[src/rtl/ber_pkg.sv]
// Shared constants and state encoding for the BER checker.
// PRBS9 reference polynomial x^9+x^5+1 and default window settings.
package ber_pkg;

  localparam int PRBS_LEN   = 9;
  localparam int TAP_HI     = 8;
  localparam int TAP_LO     = 4;
  localparam int WIN_DEF    = 64;
  localparam int THRESH_DEF = 4;

  typedef enum logic [1:0] {
    IDLE   = 2'd0,
    SEED   = 2'd1,
    VERIFY = 2'd2,
    LOCKED = 2'd3
  } ber_state_e;

endpackage

[src/rtl/prbs9_ref.sv]
// Local PRBS9 reference: loads received bits while seeding,
// then free-runs on its own feedback.
module prbs9_ref
  import ber_pkg::*;
(
  input  logic clock,
  input  logic i_reset,
  input  logic i_shift,
  input  logic i_load_mode,
  input  logic i_bit,
  output logic o_expected
);

  logic [PRBS_LEN-1:0] lfsr_q;
  logic [PRBS_LEN-1:0] lfsr_d;
  logic                fb;

  always_comb begin
    fb     = lfsr_q[TAP_HI] ^ lfsr_q[TAP_LO];
    lfsr_d = lfsr_q;
    if (i_shift) begin
      lfsr_d = {lfsr_q[PRBS_LEN-2:0],
                i_load_mode ? i_bit : fb};
    end
  end

  always_ff @(posedge clock or negedge i_reset) begin
    if (!i_reset) lfsr_q <= '0;
    else          lfsr_q <= lfsr_d;
  end

  assign o_expected = fb;

endmodule

[config.mk]
export PLATFORM = ihp-sg13g2
export DESIGN_NAME = prbs9_ref
export DESIGN_NICKNAME = d
export VERILOG_FILES = /design/src/rtl/ber_pkg.sv /design/src/rtl/prbs9_ref.sv
export SDC_FILE = /design/constraint.sdc
export NUM_CORES = 1
export LEC_CHECK = 0
export BUFFER_PORTS_ARGS = -buffer_cell sg13g2_buf_4
export CAP_MARGIN = 40
export CELL_PAD_IN_SITES_DETAIL_PLACEMENT = 2
export CELL_PAD_IN_SITES_GLOBAL_PLACEMENT = 2
export CORE_AREA = 20 20 83 86
export CTS_CLUSTER_SIZE = 5
export DETAILED_ROUTE_END_ITERATION = 7
export DIE_AREA = 0 0 103 106
export PLACE_DENSITY = 0.48
export SLEW_MARGIN = 40
export SYNTH_ARGS = -nofsm -noshare
export SYNTH_HDL_FRONTEND = slang
export SYNTH_SLANG_ARGS = --single-unit
[constraint.sdc]
create_clock -name clock -period 0.87 [get_ports clock]
set_input_delay 0.174 -clock clock [delete_from_list [all_inputs] [get_ports clock]]
set_output_delay 0.174 -clock clock [all_outputs]
set_load 0.01 [all_outputs]
[ihp-sg13g2_excerpts/config.mk]
# From ihp-sg13g2/config.mk (excerpt)
# The design's config.mk overrides what is set with ?=.
export DONT_USE_CELLS += \
sg13g2_lgcp_1 \
sg13g2_sighold \
sg13g2_slgcp_1 \
sg13g2_dfrbp_2
export IO_PLACER_V ?= Metal2
export IO_PLACER_H ?= Metal3
export MIN_ROUTING_LAYER    ?= Metal2
export MAX_ROUTING_LAYER    ?= Metal5
[ihp-sg13g2_excerpts/tech.lef]
# From ihp-sg13g2/lef/sg13g2_tech.lef (excerpt)
LAYER Metal2
  TYPE ROUTING ;
  DIRECTION VERTICAL ;
  PITCH 0.48 ;
  WIDTH 0.20 ;
END Metal2
LAYER Metal3
  TYPE ROUTING ;
  DIRECTION HORIZONTAL ;
  PITCH 0.42 ;
  WIDTH 0.20 ;
END Metal3
LAYER Metal4
  TYPE ROUTING ;
  DIRECTION VERTICAL ;
  PITCH 0.48 ;
  WIDTH 0.20 ;
END Metal4
LAYER Metal5
  TYPE ROUTING ;
  DIRECTION HORIZONTAL ;
  PITCH 0.42 ;
  WIDTH 0.20 ;
END Metal5
# From ihp-sg13g2/lef/sg13g2_stdcell.lef (excerpt)
SITE CoreSite
  CLASS CORE ;
  SIZE 0.48 BY 3.78 ;
END CoreSite
[ihp-sg13g2_excerpts/setRC.tcl]
# From ihp-sg13g2/setRC.tcl (excerpt)
# kohm/um and pF/um, for estimates until the routed wires are extracted.
set_layer_rc -layer Metal2 -resistance 2.53519E-03 -capacitance 1.69121E-04
set_layer_rc -layer Metal3 -resistance 1.54329E-03 -capacitance 1.82832E-04
set_layer_rc -layer Metal4 -resistance 6.31424E-04 -capacitance 1.66454E-04
set_layer_rc -layer Metal5 -resistance 6.84051E-04 -capacitance 8.57431E-05
set_wire_rc -signal -resistance 2.07259E-03 -capacitance 1.73072E-04
set_wire_rc -clock -resistance 2.48603E-03 -capacitance 1.44812E-04
[ihp-sg13g2_excerpts/cells.lib]
/* Parts of the Liberty data used for synthesis and timing (excerpt, values as in the source). It
   holds, for a selection of cell families, the type with the most instances after synthesis (run
   1). Some cells of the worst setup path after synthesis (run 1) are included. Some of that path's
   arcs have their delay table, in full. Other cells, attributes and tables are omitted. */
/* ihp-sg13g2/lib/sg13g2_stdcell_typ_1p20V_25C.lib */
library (sg13g2_stdcell_typ_1p20V_25C) {
  delay_model : table_lookup;
  capacitive_load_unit (1,pf);
  leakage_power_unit : "1pW";
  time_unit : "1ns";
  voltage_unit : "1V";
  input_threshold_pct_fall : 50;
  input_threshold_pct_rise : 50;
  nom_temperature : 25;
  nom_voltage : 1.2;
  output_threshold_pct_fall : 50;
  output_threshold_pct_rise : 50;
  slew_lower_threshold_pct_fall : 20;
  slew_lower_threshold_pct_rise : 20;
  slew_upper_threshold_pct_fall : 80;
  slew_upper_threshold_pct_rise : 80;
  operating_conditions (sg13g2_stdcell_typ_1p20V_25C) {
    process : 1;
    temperature : 25;
    voltage : 1.2;
  }
  lu_table_template (TIMING_DELAY_7x7ds1) {
    variable_1 : input_net_transition;
    variable_2 : total_output_net_capacitance;
  }
  cell (sg13g2_buf_4) {
    area : 14.5152;
    cell_leakage_power : 337.354;
    pin (X) {
      direction : "output";
      function : "A";
      max_capacitance : 1.2;
    }
    pin (A) {
      direction : "input";
      capacitance : 0.00370215;
      rise_capacitance : 0.0038592;
      fall_capacitance : 0.00354511;
    }
  }
  cell (sg13g2_dfrbpq_1) {
    area : 48.9888;
    cell_leakage_power : 510.516;
    pin (Q) {
      direction : "output";
      function : "IQ";
      max_capacitance : 0.3;
      timing () {
        related_pin : "CLK";
        timing_sense : non_unate;
        timing_type : rising_edge;
        cell_rise (TIMING_DELAY_7x7ds1) {
          index_1 ("0.0186, 0.0966, 0.174, 0.3294, 0.6408, 1.263, 2.5074");
          index_2 ("0.001, 0.0234, 0.039, 0.0648, 0.108, 0.18, 0.3");
          values ( \
            "0.156312, 0.221556, 0.264872, 0.336742, 0.456284, 0.655461, 0.98727", \
            "0.193883, 0.259702, 0.303134, 0.374646, 0.494267, 0.693571, 1.02603", \
            "0.219552, 0.28525, 0.328671, 0.400172, 0.519756, 0.718981, 1.05283", \
            "0.258003, 0.323679, 0.367198, 0.438686, 0.558207, 0.75734, 1.0894", \
            "0.313349, 0.378983, 0.422406, 0.494019, 0.613563, 0.812697, 1.14462", \
            "0.389671, 0.455303, 0.498808, 0.570266, 0.689911, 0.889149, 1.22102", \
            "0.492522, 0.55849, 0.601935, 0.673454, 0.793027, 0.992345, 1.32417" \
          );
        }
      }
    }
    pin (CLK) {
      direction : "input";
      capacitance : 0.00276968;
      rise_capacitance : 0.00296935;
      fall_capacitance : 0.00253673;
    }
    pin (D) {
      direction : "input";
      capacitance : 0.00141962;
      rise_capacitance : 0.00140953;
      fall_capacitance : 0.00142972;
    }
    pin (RESET_B) {
      direction : "input";
      capacitance : 0.00508666;
      rise_capacitance : 0.00509659;
      fall_capacitance : 0.00507838;
    }
    ff (IQ,IQN) {
      clear : "RESET_B'";
      clocked_on : "CLK";
      next_state : "D";
    }
  }
  cell (sg13g2_mux2_1) {
    area : 18.144;
    cell_leakage_power : 246.339;
    pin (X) {
      direction : "output";
      function : "(!S*A0)+(S*A1)";
      max_capacitance : 0.3;
      timing () {
        related_pin : "A1";
        timing_sense : positive_unate;
        timing_type : combinational;
        cell_rise (TIMING_DELAY_7x7ds1) {
          index_1 ("0.0186, 0.0966, 0.174, 0.3294, 0.6408, 1.263, 2.5074");
          index_2 ("0.001, 0.0234, 0.039, 0.0648, 0.108, 0.18, 0.3");
          values ( \
            "0.0739772, 0.147182, 0.190821, 0.262339, 0.381917, 0.58114, 0.91278", \
            "0.10688, 0.181721, 0.225516, 0.297168, 0.416751, 0.61599, 0.948034", \
            "0.128941, 0.206308, 0.25024, 0.32202, 0.441679, 0.640791, 0.972701", \
            "0.160148, 0.242939, 0.28699, 0.358847, 0.478802, 0.678058, 1.00997", \
            "0.203497, 0.297555, 0.341776, 0.413615, 0.533619, 0.732956, 1.0646", \
            "0.258935, 0.371554, 0.417337, 0.490087, 0.608886, 0.808814, 1.13903", \
            "0.327581, 0.465905, 0.518083, 0.59248, 0.712915, 0.912528, 1.24421" \
          );
        }
      }
    }
    pin (A0) {
      direction : "input";
      capacitance : 0.00278055;
      rise_capacitance : 0.00282301;
      fall_capacitance : 0.00273808;
    }
    pin (A1) {
      direction : "input";
      capacitance : 0.00288461;
      rise_capacitance : 0.0029269;
      fall_capacitance : 0.00284232;
    }
    pin (S) {
      direction : "input";
      capacitance : 0.00505031;
      rise_capacitance : 0.00509659;
      fall_capacitance : 0.00500403;
    }
  }
}
# Word-level counts from Yosys, hierarchy flattened
# Index checks and enable logic that the tools add are counted.
[word_totals]
ff_bits = 9
latchBits = 0
mem_bits_rw = 0
rom_bits = 0
in_bits = 5
output_inout_bits = 1
wordCells = 3
mem_count = 0
[op_classes]
n_addsub = 0
n_mul = 0
n_div = 0
magnitude_cmp = 0
eq_ne = 0
shift = 0
n_mux = 1
bitwise_logic = 1
reduce_logical = 0
[ops]
columns = ["cell", "n"]
rows = [
  ["$mux 1", 1],
  ["$xor 1x1->1", 1],
]

# Logic depth before layout (Yosys ltp)
# Gate-level depths: netlist (run 1).
[depth]
word_depth = 2
ltp_mapped = 3
mapped_depth_nobuf = 3

# Worst setup path before layout (run 1)
# OpenSTA, ideal clock, no wires.
[synth_path]
kind = "flip-flop to flip-flop"
start = "reg lfsr_q[4]"
end = "reg lfsr_q[0]"
setup_time_ns = 0.118
arrival_ns = 0.545
required_ns = 0.752
slack_ns = 0.207
path_stages_with_launch = 4
path_buffers = 0
synth_period_minus_slack_ns = 0.663
path_cell_list = "dfrbpq_1 > xor2_1 > mux2_1 > mux2_1"
[synth_between]
elab_chain_len = 2
[synth_rtl]
columns = ["element", "line", "text"]
rows = [
  ["start: declaration", "prbs9_ref.sv:14", "logic [PRBS_LEN-1:0] lfsr_q;"],
  ["start signal: assignment", "prbs9_ref.sv:29", "else lfsr_q <= lfsr_d;"],
  ["$xor 1x1->1", "prbs9_ref.sv:19", "fb = lfsr_q[TAP_HI] ^ lfsr_q[TAP_LO];"],
  ["net o_expected", "prbs9_ref.sv:11", "output logic o_expected"],
  ["$mux 1", "prbs9_ref.sv:23", "i_load_mode ? i_bit : fb};"],
]
# The timed path passes the listed nets, and every way through them passes these cells.
# A chain may end at the register's enable or synchronous reset.

# Final worst setup path (run 1)
[layout_path]
start = "reg lfsr_q[4]"
end = "out o_expected"
[layout_between]
elab_chain_len = 1
[layout_rtl]
columns = ["element", "line"]
rows = [
  ["$xor 1x1->1", "prbs9_ref.sv:19"],
  ["end: declaration", "prbs9_ref.sv:11"],
]
# No other way between the ends.

# The excerpt's cells in the synthesized netlist (run 1)
[synth_cells_by_type]
columns = ["lib_cell", "n", "total_area_um2"]
rows = [
  ["dfrbpq_1", 9, 440.9],
  ["mux2_1", 9, 163.3],
  ["buf_4", 1, 14.5],
  ["types not in the excerpt (2)", 2, 34.5],
  ["total", 21, 653.2],
]

# Worst setup path after synthesis (run 1), arc by arc
# OpenSTA, ideal clock, no wires.
[synth_path_start]
kind = "flip-flop to flip-flop"
launch_clock_arrival_ns = 0.0000
[synth_path_arcs]
columns = ["lib_cell", "arc", "edge_in_out", "input_transition_ns", "fanout", "output_load_pF", "arc_delay_ns"]
rows = [
  ["dfrbpq_1", "CLK->Q", "rise->rise", 0.0000, 3, 0.0110, 0.1763],
  ["xor2_1", "B->X", "rise->rise", 0.0554, 2, 0.0128, 0.1580],
  ["mux2_1", "A0->X", "rise->rise", 0.1340, 1, 0.0029, 0.1303],
  ["mux2_1", "A1->X", "rise->rise", 0.0309, 1, 0.0014, 0.0805],
]
[synth_capture]
arrival_ns = 0.5451
required_ns = 0.7522
slack_ns = 0.2072

==> summary.txt, run 1 <==
Antenna violations before repair -> 0
Worst-Skew Late Latency -> 0.16 ns
Flops & latches, synth -> 9
Overall Global Routing Usage -> 0.0140
Dpl cell area -> 729 µm²
Worst r2r path cells -> 4
R2r startpoint -> lfsr_q[4]$_DFFE_PN0P_
Leakage -> 190 nW
Top FF cell, synth -> dfrbpq_1
Fillers -> 269
R2r endpoint -> lfsr_q[0]$_DFFE_PN0P_
Yosys warning total -> 1
Vias per cell -> 5.94
WL/cell -> 29.2 µm
TritonCTS clock tree -> built
# rows -> 16
Final Cycle Share -> 0.923
Worst-path fanout max -> 3
Max-fanout violation count -> 0
Cell Area, Synth -> 653 µm²
Setup CP Type -> reg2out
Largest net degree at the start of global routing -> 9
Relative slew margins -> 0.952
Share of layout cells above drive strength 1 -> 0.344
Fmax -> 1.25 GHz
Largest register FFs -> 9
Pre-antenna DRT Iters -> 2
Setup TNS -> 0 ns
I/O Pins -> 6
Hold slack -> 0.183 ns
Die Height -> 106 µm
Internal power -> 1.10 mW
Register area share after synthesis -> 0.675
Power per cell area -> 1750 nW/µm²
Dominant cell type by area after synthesis -> dfrbpq_1
CTS root buffer -> buf_2
Final instance area -> 769 µm²
Synth Net Count -> 26
Bufs on Longest Clock Path -> 2
Area Growth Syn to Fin -> 17.8%
1st-iter DRT viols -> 30
Reg2Reg Setup Slack -> 0.13 ns
CP Capture Type -> output pin
GRT busiest layer -> Metal2
Via count -> 190
Sequential share of power -> 0.674
Final nets -> 38
Die width -> 103 µm
Fin crit period -> 0.803 ns
Worst VDD drop -> 0.00824 V
Post-synth top area share -> 0.675
Vias in the first global route -> 234
RSZ-0062 raised after global routing -> no
GR Layer Usage Metal3 -> 0.0263
Most frequent cells after synthesis -> 9 x dfrbpq_1, 9 x mux2_1, 1 x buf_4, 1 x mux2_2, 1 x xor2_1
Top flop regs -> lfsr_q x9
Die Area -> 10900 µm²
Synth top area cells -> dfrbpq_1 68%, mux2_1 25%, mux2_2 3.1%
Metal4 Use GR -> 0
Post-synthesis cell count -> 21
Yosys cell types -> 5
Dpl hpwl -> 687 µm
Ant diodes -> 0
Clock power share -> 0.122
# H-tree levels -> 1
Sw power -> 0.245 mW
Final WL -> 933 µm
Clock Sink Count -> 9
Crit path launch type -> register
Max-cap viol count -> 0
First-pass GRT wire length -> 1510 µm
Gr ovfl total -> 0
Switching Share -> 0.182
Reg clk slew, reported paths -> 0.06 ns
Critical path required time -> 0.70 ns
Routability congestion estimate -> 0.473
Core Box Area -> 3770 µm²
Outcome -> completed
Initial Util -> 0.173
Finish-stage setup viols -> 0
Final ANT Viol Nets -> 0
Avg Inst Size Synth -> 31.1 µm²
Logic pwr share -> 0.204
Top reg by flops -> lfsr_q
Worst path arrival time -> 0.63 ns
Pre-CTS WS -> 0.157 ns
Setup ws final -> 0.0670 ns
Metal2 usage -> 0.0299
Drt drc -> 0
Tap Count -> 0
Clock Skews -> 0.000661 ns
Worst-margin pin slew -> 0.120 ns
IO buf count -> 5
Max-slew violation count -> 0
Core Util, Final -> 0.204
Fin. Hold Viols -> 0
Num CTS Buffers -> 3
Path category of the worst min-delay check -> in2async
-- worst max path at each step --
stage                     slack (ns)                    end  cells after the start             startpoint
after floorplan                 0.21  lfsr_q[0]$_DFFE_PN0P_                      3  lfsr_q[4]$_DFFE_PN0P_
after global placement          0.16  lfsr_q[8]$_DFFE_PN0P_                      3                i_shift
after detailed placement        0.16  lfsr_q[8]$_DFFE_PN0P_                      3                i_shift
after CTS                       0.03             o_expected                      2  lfsr_q[4]$_DFFE_PN0P_
after global routing           0.009             o_expected                      2  lfsr_q[4]$_DFFE_PN0P_
final                           0.07             o_expected                      2  lfsr_q[4]$_DFFE_PN0P_
-- per-stage QoR --
step / total power, mW / instances
after global routing: 1.41 / 32
final: 1.35 / 32
after global placement: 1.18 / 27
after CTS: 1.35 / 31
after detailed placement: 1.18 / 27
after floorplan: 1.07 / 21
-- worst max-delay path: stages, from the launching register on --
cell	delay (ns)
dfrbpq_1	0.21
xor2_1	0.14
buf_4	0.12
-- power groups by stage --
stage               Combinational (mW)  Clock, mW  Sequential, mW
floorplan                        0.171          0           0.895
global placement                 0.261          0           0.919
detailed placement               0.259          0           0.924
CTS                              0.267      0.168           0.914
global route                     0.299      0.185           0.928
finish                           0.275      0.164           0.909
-- cell type report --
class | instances | area [µm²] | area share
Sequential cell | 9 | 441 | 0.573
Multi-Input combinational cell | 11 | 198 | 0.257
Timing Repair Buffer | 8 | 98.0 | 0.127
Clock buffer | 3 | 27.2 | 0.0354
Clock inverter | 1 | 5.44 | 0.00708
-- kinds of logic (layout without fill, tap and decap cells) --
logic type | count (synthesis) | count (layout) | share of synthesized area
xor gates and xnor gates | 1 | 1 | 0.0222
buffers and inverters | 1 | 12 | 0.0222
DFF | 9 | 9 | 0.675
muxes | 10 | 10 | 0.281
-- routing by layer --
layer	share of wire	routed length (µm)
Metal3	0.48	452
Metal4	0	0
Metal2	0.51	480
Metal5	0	0
-- placed cells by master, fill, tap and decap left out --
| cell | count |
|---|---|
| mux2_1 | 9 |
| inv_1 | 1 |
| dfrbpq_1 | 9 |
| buf_2 | 5 |
| xor2_1 | 1 |
| buf_4 | 5 |
| buf_1 | 1 |
| mux2_2 | 1 |
-- repair_timing --
| action | CTS | global route |
|---|---|---|
| gates resized for setup | 0 | 0 |
| setup buffers | 0 | 1 |
| setup endpoints to repair | 0 | 1 |
| hold buffers | 0 | 0 |
(Power assumes the default switching activity.)
==> inputs of run 2 (changes only) <==
==> constraint.sdc (replaced) <==
create_clock -name clock -period 0.8 [get_ports clock]
set_input_delay 0.16 -clock clock [delete_from_list [all_inputs] [get_ports clock]]
set_output_delay 0.16 -clock clock [all_outputs]
set_load 0.01 [all_outputs]
==> summary.txt, run 2 (synthesis gave the netlist of run 1 again) <==
Pre-antenna DRT Iters -> 2 (unchanged)
R2r endpoint -> lfsr_q[0]$_DFFE_PN0P_ (unchanged)
Clock Sink Count -> 9 (unchanged)
Top reg by flops -> lfsr_q (unchanged)
Leakage -> 190 nW (about the same)
Slowest CP cell -> dfrbpq_2 (was dfrbpq_1)
Via count -> 201 (was 190)
# rows -> 16 (unchanged)
Max-slew violation count -> 0 (unchanged)
Ant diodes -> 0 (unchanged)
Core Util, Final -> 0.206 (was 0.204)
Worst-path fanout max -> 3 (unchanged)
Finish-stage setup viols -> 0 (unchanged)
Max-cap viol count -> 0 (unchanged)
CTS root buffer -> buf_2 (unchanged)
Reg2Reg Setup Slack -> 0.07 ns (was 0.13 ns)
IO buf count -> 5 (unchanged)
Worst VDD drop -> 0.00536 V (was 0.00824 V)
Share of layout cells above drive strength 1 -> 0.364 (was 0.344)
Fmax -> 1.28 GHz
Switching Share -> 0.197 (was 0.182)
Initial Util -> 0.173 (unchanged)
Largest net degree at the start of global routing -> 9 (unchanged)
Outcome -> completed (unchanged)
Dpl cell area -> 728 µm² (was 729 µm²)
Overall Global Routing Usage -> 0.0170 (was 0.0140)
Setup CP Type -> reg2out (unchanged)
Path category of the worst min-delay check -> in2async (unchanged)
Area Growth Syn to Fin -> 19.2% (was 17.8%)
Fin. Hold Viols -> 0 (unchanged)
WL/cell -> 35.3 µm (was 29.2 µm)
Final instance area -> 778 µm² (was 769 µm²)
# H-tree levels -> 1 (unchanged)
Commonest non-fill, non-tap cells in the layout -> 9 x mux2_1, 7 x dfrbpq_1, 5 x buf_4 (was 9 x mux2_1, 9 x dfrbpq_1, 5 x buf_2, 5 x buf_4)
Logic pwr share -> 0.213 (was 0.204)
R2r startpoint -> lfsr_q[4]$_DFFE_PN0P_ (unchanged)
Routability congestion estimate -> 0.472 (was 0.473)
Gr ovfl total -> 0 (unchanged)
Dpl hpwl -> 897 µm (was 687 µm)
Worst r2r path cells -> 4 (unchanged)
I/O Pins -> 6 (unchanged)
First-pass GRT wire length -> 1710 µm (was 1510 µm)
Worst-margin pin slew -> 0.119 ns (was 0.120 ns)
Reg clk slew, reported paths -> 0.06 ns (about the same)
Pre-CTS WS -> 0.0914 ns (was 0.157 ns)
Clock power share -> 0.121 (was 0.122)
Most common cell after layout, fill and taps aside -> mux2_1
Max-fanout violation count -> 0 (unchanged)
Critical path's top delay family -> flip-flops (unchanged)
CP startpoint -> lfsr_q[4]$_DFFE_PN0P_ (unchanged)
Slowest Stage Delay on Critical Path -> 0.21 ns (about the same)
Worst Path Buf+Inv -> 1 (unchanged)
Setup ws final -> 0.0207 ns (was 0.0670 ns)
Final nets -> 39 (was 38)
Crit path launch type -> register (unchanged)
Top flop regs -> lfsr_q x9 (unchanged)
Largest register FFs -> 9 (unchanged)
TritonCTS clock tree -> built (unchanged)
Hold slack -> 0.165 ns (was 0.183 ns)
Final ANT Viol Nets -> 0 (unchanged)
Worst path arrival time -> 0.62 ns (was 0.63 ns)
Internal power -> 1.22 mW (was 1.10 mW)
Final WL -> 1170 µm (was 933 µm)
Clock Skews -> 0.00446 ns (was 0.000661 ns)
Sw power -> 0.298 mW (was 0.245 mW)
Vias per cell -> 6.09 (was 5.94)
Antenna violations before repair -> 0 (unchanged)
Relative slew margins -> 0.953 (was 0.952)
Pwr Total -> 1.51 mW (was 1.35 mW)
Sequential share of power -> 0.666 (was 0.674)
CP Capture Type -> output pin (unchanged)
Power per cell area -> 1940 nW/µm² (was 1750 nW/µm²)
CP Cell Sequence -> xor2_1 -> buf_4 (unchanged)
Bufs on Longest Clock Path -> 2 (unchanged)
Core Box Area -> 3770 µm² (unchanged)
Num CTS Buffers -> 3 (unchanged)
Worst-Skew Late Latency -> 0.16 ns (about the same)
1st-iter DRT viols -> 4 (was 30)
RSZ-0062 raised after global routing -> yes (was no)
Drt drc -> 0 (unchanged)
Final Cycle Share -> 0.974
Die Height -> 106 µm (unchanged)
Fin crit period -> 0.779 ns
Vias in the first global route -> 229 (was 234)
Die Area -> 10900 µm² (unchanged)
Fillers -> 273 (was 269)
Critical path required time -> 0.64 ns (was 0.70 ns)
Post-CTS Hold Fix Bufs -> 0 (unchanged)
Tap Count -> 0 (unchanged)
Die width -> 103 µm (unchanged)
run 2: changes by cell type in the layout (fill, tap and decap cells not counted):
cell      previous run  this run
buf_1                1         3
buf_2                5         4
dfrbpq_1             9         7
dfrbpq_2             0         2
run 2: timing repair:
item / 4_1_cts / 5_1_grt
gates resized for setup: 1 / 1
pin swaps: 1 / 1
setup buffers: 1 / 1
endpoints found under the setup margin: 1 / 1
run 2: stage by stage:
| stage | instances | TNS, ns |
|---|---|---|
| 2_1_floorplan | 21 | 0 |
| 3_3_place_gp | 27 | 0 |
| 3_5_place_dp | 27 | 0 |
| 4_1_cts | 32 | 0 |
| 5_1_grt | 33 | -0.0351 |
| 6_report | 33 | 0 |
run 2: worst max path at each step:
stage / to / slack [ns] / cells after the start
after detailed placement: lfsr_q[2]$_DFFE_PN0P_ / 0.09 / 3
after global placement: lfsr_q[0]$_DFFE_PN0P_ / 0.12 / 3
after global routing: o_expected / -0.04 / 2
after CTS: o_expected / 0.01 / 2
after floorplan: lfsr_q[0]$_DFFE_PN0P_ / 0.14 / 3
final: o_expected / 0.02 / 2
run 2: power groups by stage:
stage | logic, mW | clock network [mW] | registers, mW
finish | 0.323 | 0.183 | 1.01
global route | 0.357 | 0.205 | 1.03
floorplan | 0.186 | 0 | 0.973
detailed placement | 0.296 | 0 | 1.01
global placement | 0.280 | 0 | 0.996
CTS | 0.319 | 0.186 | 1.01
run 2: layer usage:
| layer | routed length [µm] | vias up | track usage |
|---|---|---|---|
| Metal1 | - | 104 | - |
| Metal2 | 723 | 95 | 0.0460 |
| Metal3 | 437 | 2 | 0.0250 |
| Metal4 | 5 | 0 | 0 |
| Metal5 | 0 | - | 0 |
run 2: worst register-to-register path: stages (launching register included):
cell      delay [ns]
dfrbpq_2        0.21
xor2_1          0.11
buf_1           0.08
mux2_1          0.11
mux2_1          0.12
run 2: area by class of cell:
type                            count  area [µm²]  area share
Clock buffer                        3        27.2      0.0350
Clock inverter                      1        5.44     0.00699
Multi-Input combinational cell     11         198       0.254
Sequential cell                     9         445       0.571
Timing Repair Buffer                9         103       0.133
==> inputs of run 3 (changes only) <==
--- a/config.mk
+++ b/config.mk
@@ -13,7 +13,7 @@
 export CTS_CLUSTER_SIZE = 5
 export DETAILED_ROUTE_END_ITERATION = 7
 export DIE_AREA = 0 0 103 106
-export PLACE_DENSITY = 0.48
+export PLACE_DENSITY_LB_ADDON = 0.1
 export SLEW_MARGIN = 40
 export SYNTH_ARGS = -nofsm -noshare
 export SYNTH_HDL_FRONTEND = slang
==> summary.txt, run 3 (synthesis gave the netlist of run 1 again) <==
GRT busiest layer -> Metal2 (unchanged)
Worst VDD drop -> 0.00676 V (was 0.00536 V)
Metal4 Use GR -> 0 (unchanged)
CP Cell Sequence -> xor2_1 -> buf_4 (unchanged)
Slowest Stage Delay on Critical Path -> 0.20 ns (was 0.21 ns)
Final instance area -> 778 µm² (unchanged)
Pwr Total -> 1.49 mW (was 1.51 mW)
Slowest CP cell -> dfrbpq_2 (unchanged)
Critical path required time -> 0.64 ns (about the same)
Finish-stage setup viols -> 0 (unchanged)
Worst r2r path cells -> 4 (unchanged)
Hold slack -> 0.167 ns (was 0.165 ns)
# H-tree levels -> 1 (unchanged)
Max-fanout violation count -> 0 (unchanged)
Ant diodes -> 0 (unchanged)
Share of layout cells above drive strength 1 -> 0.364 (unchanged)
Max-cap viol count -> 0 (unchanged)
Gr ovfl total -> 0 (unchanged)
Commonest non-fill, non-tap cells in the layout -> 9 x mux2_1, 7 x dfrbpq_1, 5 x buf_4 (unchanged)
Die Height -> 106 µm (unchanged)
Post-CTS Hold Fix Bufs -> 0 (unchanged)
Initial Util -> 0.173 (unchanged)
Routability congestion estimate -> 0.484 (was 0.472)
Core Box Area -> 3770 µm² (unchanged)
Vias in the first global route -> 262 (was 229)
Clock power share -> 0.123 (was 0.121)
CTS root buffer -> buf_2 (unchanged)
Fin crit period -> 0.771 ns (was 0.779 ns)
Pre-CTS WS -> 0.0941 ns (was 0.0914 ns)
Leakage -> 191 nW (was 190 nW)
Worst-Skew Late Latency -> 0.16 ns (about the same)
Path category of the worst min-delay check -> in2async (unchanged)
Sw power -> 0.278 mW (was 0.298 mW)
CP Capture Type -> output pin (unchanged)
Reg2Reg Setup Slack -> 0.07 ns (about the same)
Bufs on Longest Clock Path -> 2 (unchanged)
Setup CP Type -> reg2out (unchanged)
Via count -> 196 (was 201)
Pre-antenna DRT Iters -> 2 (unchanged)
Area Growth Syn to Fin -> 19.2% (unchanged)
Logic pwr share -> 0.212 (was 0.213)
Antenna violations before repair -> 0 (unchanged)
TritonCTS clock tree -> built (unchanged)
Vias per cell -> 5.94 (was 6.09)
R2r endpoint -> lfsr_q[0]$_DFFE_PN0P_ (unchanged)
Clock Sink Count -> 9 (unchanged)
Largest net degree at the start of global routing -> 9 (unchanged)
Overall Global Routing Usage -> 0.0169 (was 0.0170)
GR Layer Usage Metal3 -> 0.0300 (was 0.0250)
WL/cell -> 32.0 µm (was 35.3 µm)
Largest register FFs -> 9 (unchanged)
1st-iter DRT viols -> 1 (was 4)
Crit path launch type -> register (unchanged)
Metal2 usage -> 0.0386 (was 0.0460)
Power per cell area -> 1920 nW/µm² (was 1940 nW/µm²)
# rows -> 16 (unchanged)
Relative slew margins -> 0.950 (was 0.953)
R2r startpoint -> lfsr_q[4]$_DFFE_PN0P_ (unchanged)
Fmax -> 1.30 GHz (was 1.28 GHz)
Max-slew violation count -> 0 (unchanged)
Die Area -> 10900 µm² (unchanged)
Worst-margin pin slew -> 0.126 ns (was 0.119 ns)
Clock Skews -> 0.00253 ns (was 0.00446 ns)
Outcome -> completed (unchanged)
Reg clk slew, reported paths -> 0.06 ns (about the same)
RSZ-0062 raised after global routing -> yes (unchanged)
Switching Share -> 0.186 (was 0.197)
I/O Pins -> 6 (unchanged)
Worst-path fanout max -> 2 (was 3)
Top flop regs -> lfsr_q x9 (unchanged)
Top reg by flops -> lfsr_q (unchanged)
Final WL -> 1060 µm (was 1170 µm)
Dpl cell area -> 728 µm² (unchanged)
Final nets -> 39 (unchanged)
Worst path arrival time -> 0.61 ns (was 0.62 ns)
WL Metal4 -> 0 µm (was 5 µm)
Sequential share of power -> 0.665 (was 0.666)
Fin. Hold Viols -> 0 (unchanged)
Setup ws final -> 0.0289 ns (was 0.0207 ns)
First-pass GRT wire length -> 1770 µm (was 1710 µm)
Num CTS Buffers -> 3 (unchanged)
Final Cycle Share -> 0.964 (was 0.974)
Final ANT Viol Nets -> 0 (unchanged)
Most common cell after layout, fill and taps aside -> mux2_1 (unchanged)
IO buf count -> 5 (unchanged)
Die width -> 103 µm (unchanged)
Tap Count -> 0 (unchanged)
Drt drc -> 0 (unchanged)
Wl on Metal2 -> 516 µm (was 723 µm)
Dpl hpwl -> 770 µm (was 897 µm)
Metal3 Wirelength -> 539 µm (was 437 µm)
Internal power -> 1.22 mW (about the same)
-- run 3: cell counts in the layout (fill, tap and decap cells not counted) --
Identical to the previous run, type by type.
-- run 3: worst max path at each step --
stage / start / endpoint / slack [ns] / cells after the start
2_1_floorplan: lfsr_q[4]$_DFFE_PN0P_ / lfsr_q[0]$_DFFE_PN0P_ / 0.14 / 3
3_3_place_gp: lfsr_q[4]$_DFFE_PN0P_ / lfsr_q[0]$_DFFE_PN0P_ / 0.12 / 3
3_5_place_dp: lfsr_q[4]$_DFFE_PN0P_ / lfsr_q[0]$_DFFE_PN0P_ / 0.09 / 3
4_1_cts: lfsr_q[8]$_DFFE_PN0P_ / o_expected / 0.006 / 2
5_1_grt: lfsr_q[8]$_DFFE_PN0P_ / o_expected / -0.03 / 2
6_report: lfsr_q[8]$_DFFE_PN0P_ / o_expected / 0.03 / 2
-- run 3: worst max-delay path: cells and delay by family, from the launching register on --
family	cells	cell delay, ns
buf+inv	1	0.12
xor+xnor	1	0.13
flops	1	0.20
-- run 3: metal layers --
metal | part of all wire | vias up
Metal4 | 0 | 0
Metal3 | 0.51 | 0
Metal5 | 0 | -
Metal2 | 0.49 | 92
Metal1 | - | 104
-- run 3: through the flow --
| step | instances | setup TNS [ns] | utilization |
|---|---|---|---|
| finish | 33 | 0 | 0.206 |
| global route | 33 | -0.0300 | 0.206 |
| CTS | 33 | 0 | 0.206 |
| detailed placement | 27 | 0 | 0.193 |
| global placement | 27 | 0 | 0.193 |
| floorplan | 21 | 0 | - |
-- run 3: power groups by stage --
stage / registers [mW] / clock network [mW] / logic [mW]
finish: 0.994 / 0.184 / 0.316
global route: 1.02 / 0.211 / 0.352
CTS: 1.00 / 0.190 / 0.328
detailed placement: 1.00 / 0 / 0.290
global placement: 1.00 / 0 / 0.282
floorplan: 0.973 / 0 / 0.186
-- run 3: what timing repair did --
item | 4_1_cts | 5_1_grt
resized for setup | 2 | 0
setup endpoints to repair | 1 | 1
pin swaps | 1 | 0
setup buffers | 2 | 0
-- run 3: area by class of cell --
| type | count | area [µm²] |
|---|---|---|
| clock buffer | 3 | 27.2 |
| clock inverter | 1 | 5.44 |
| fill | 269 | 3000 |
| multi-input combinational | 11 | 198 |
| sequential | 9 | 445 |
| timing repair buffer | 9 | 103 |
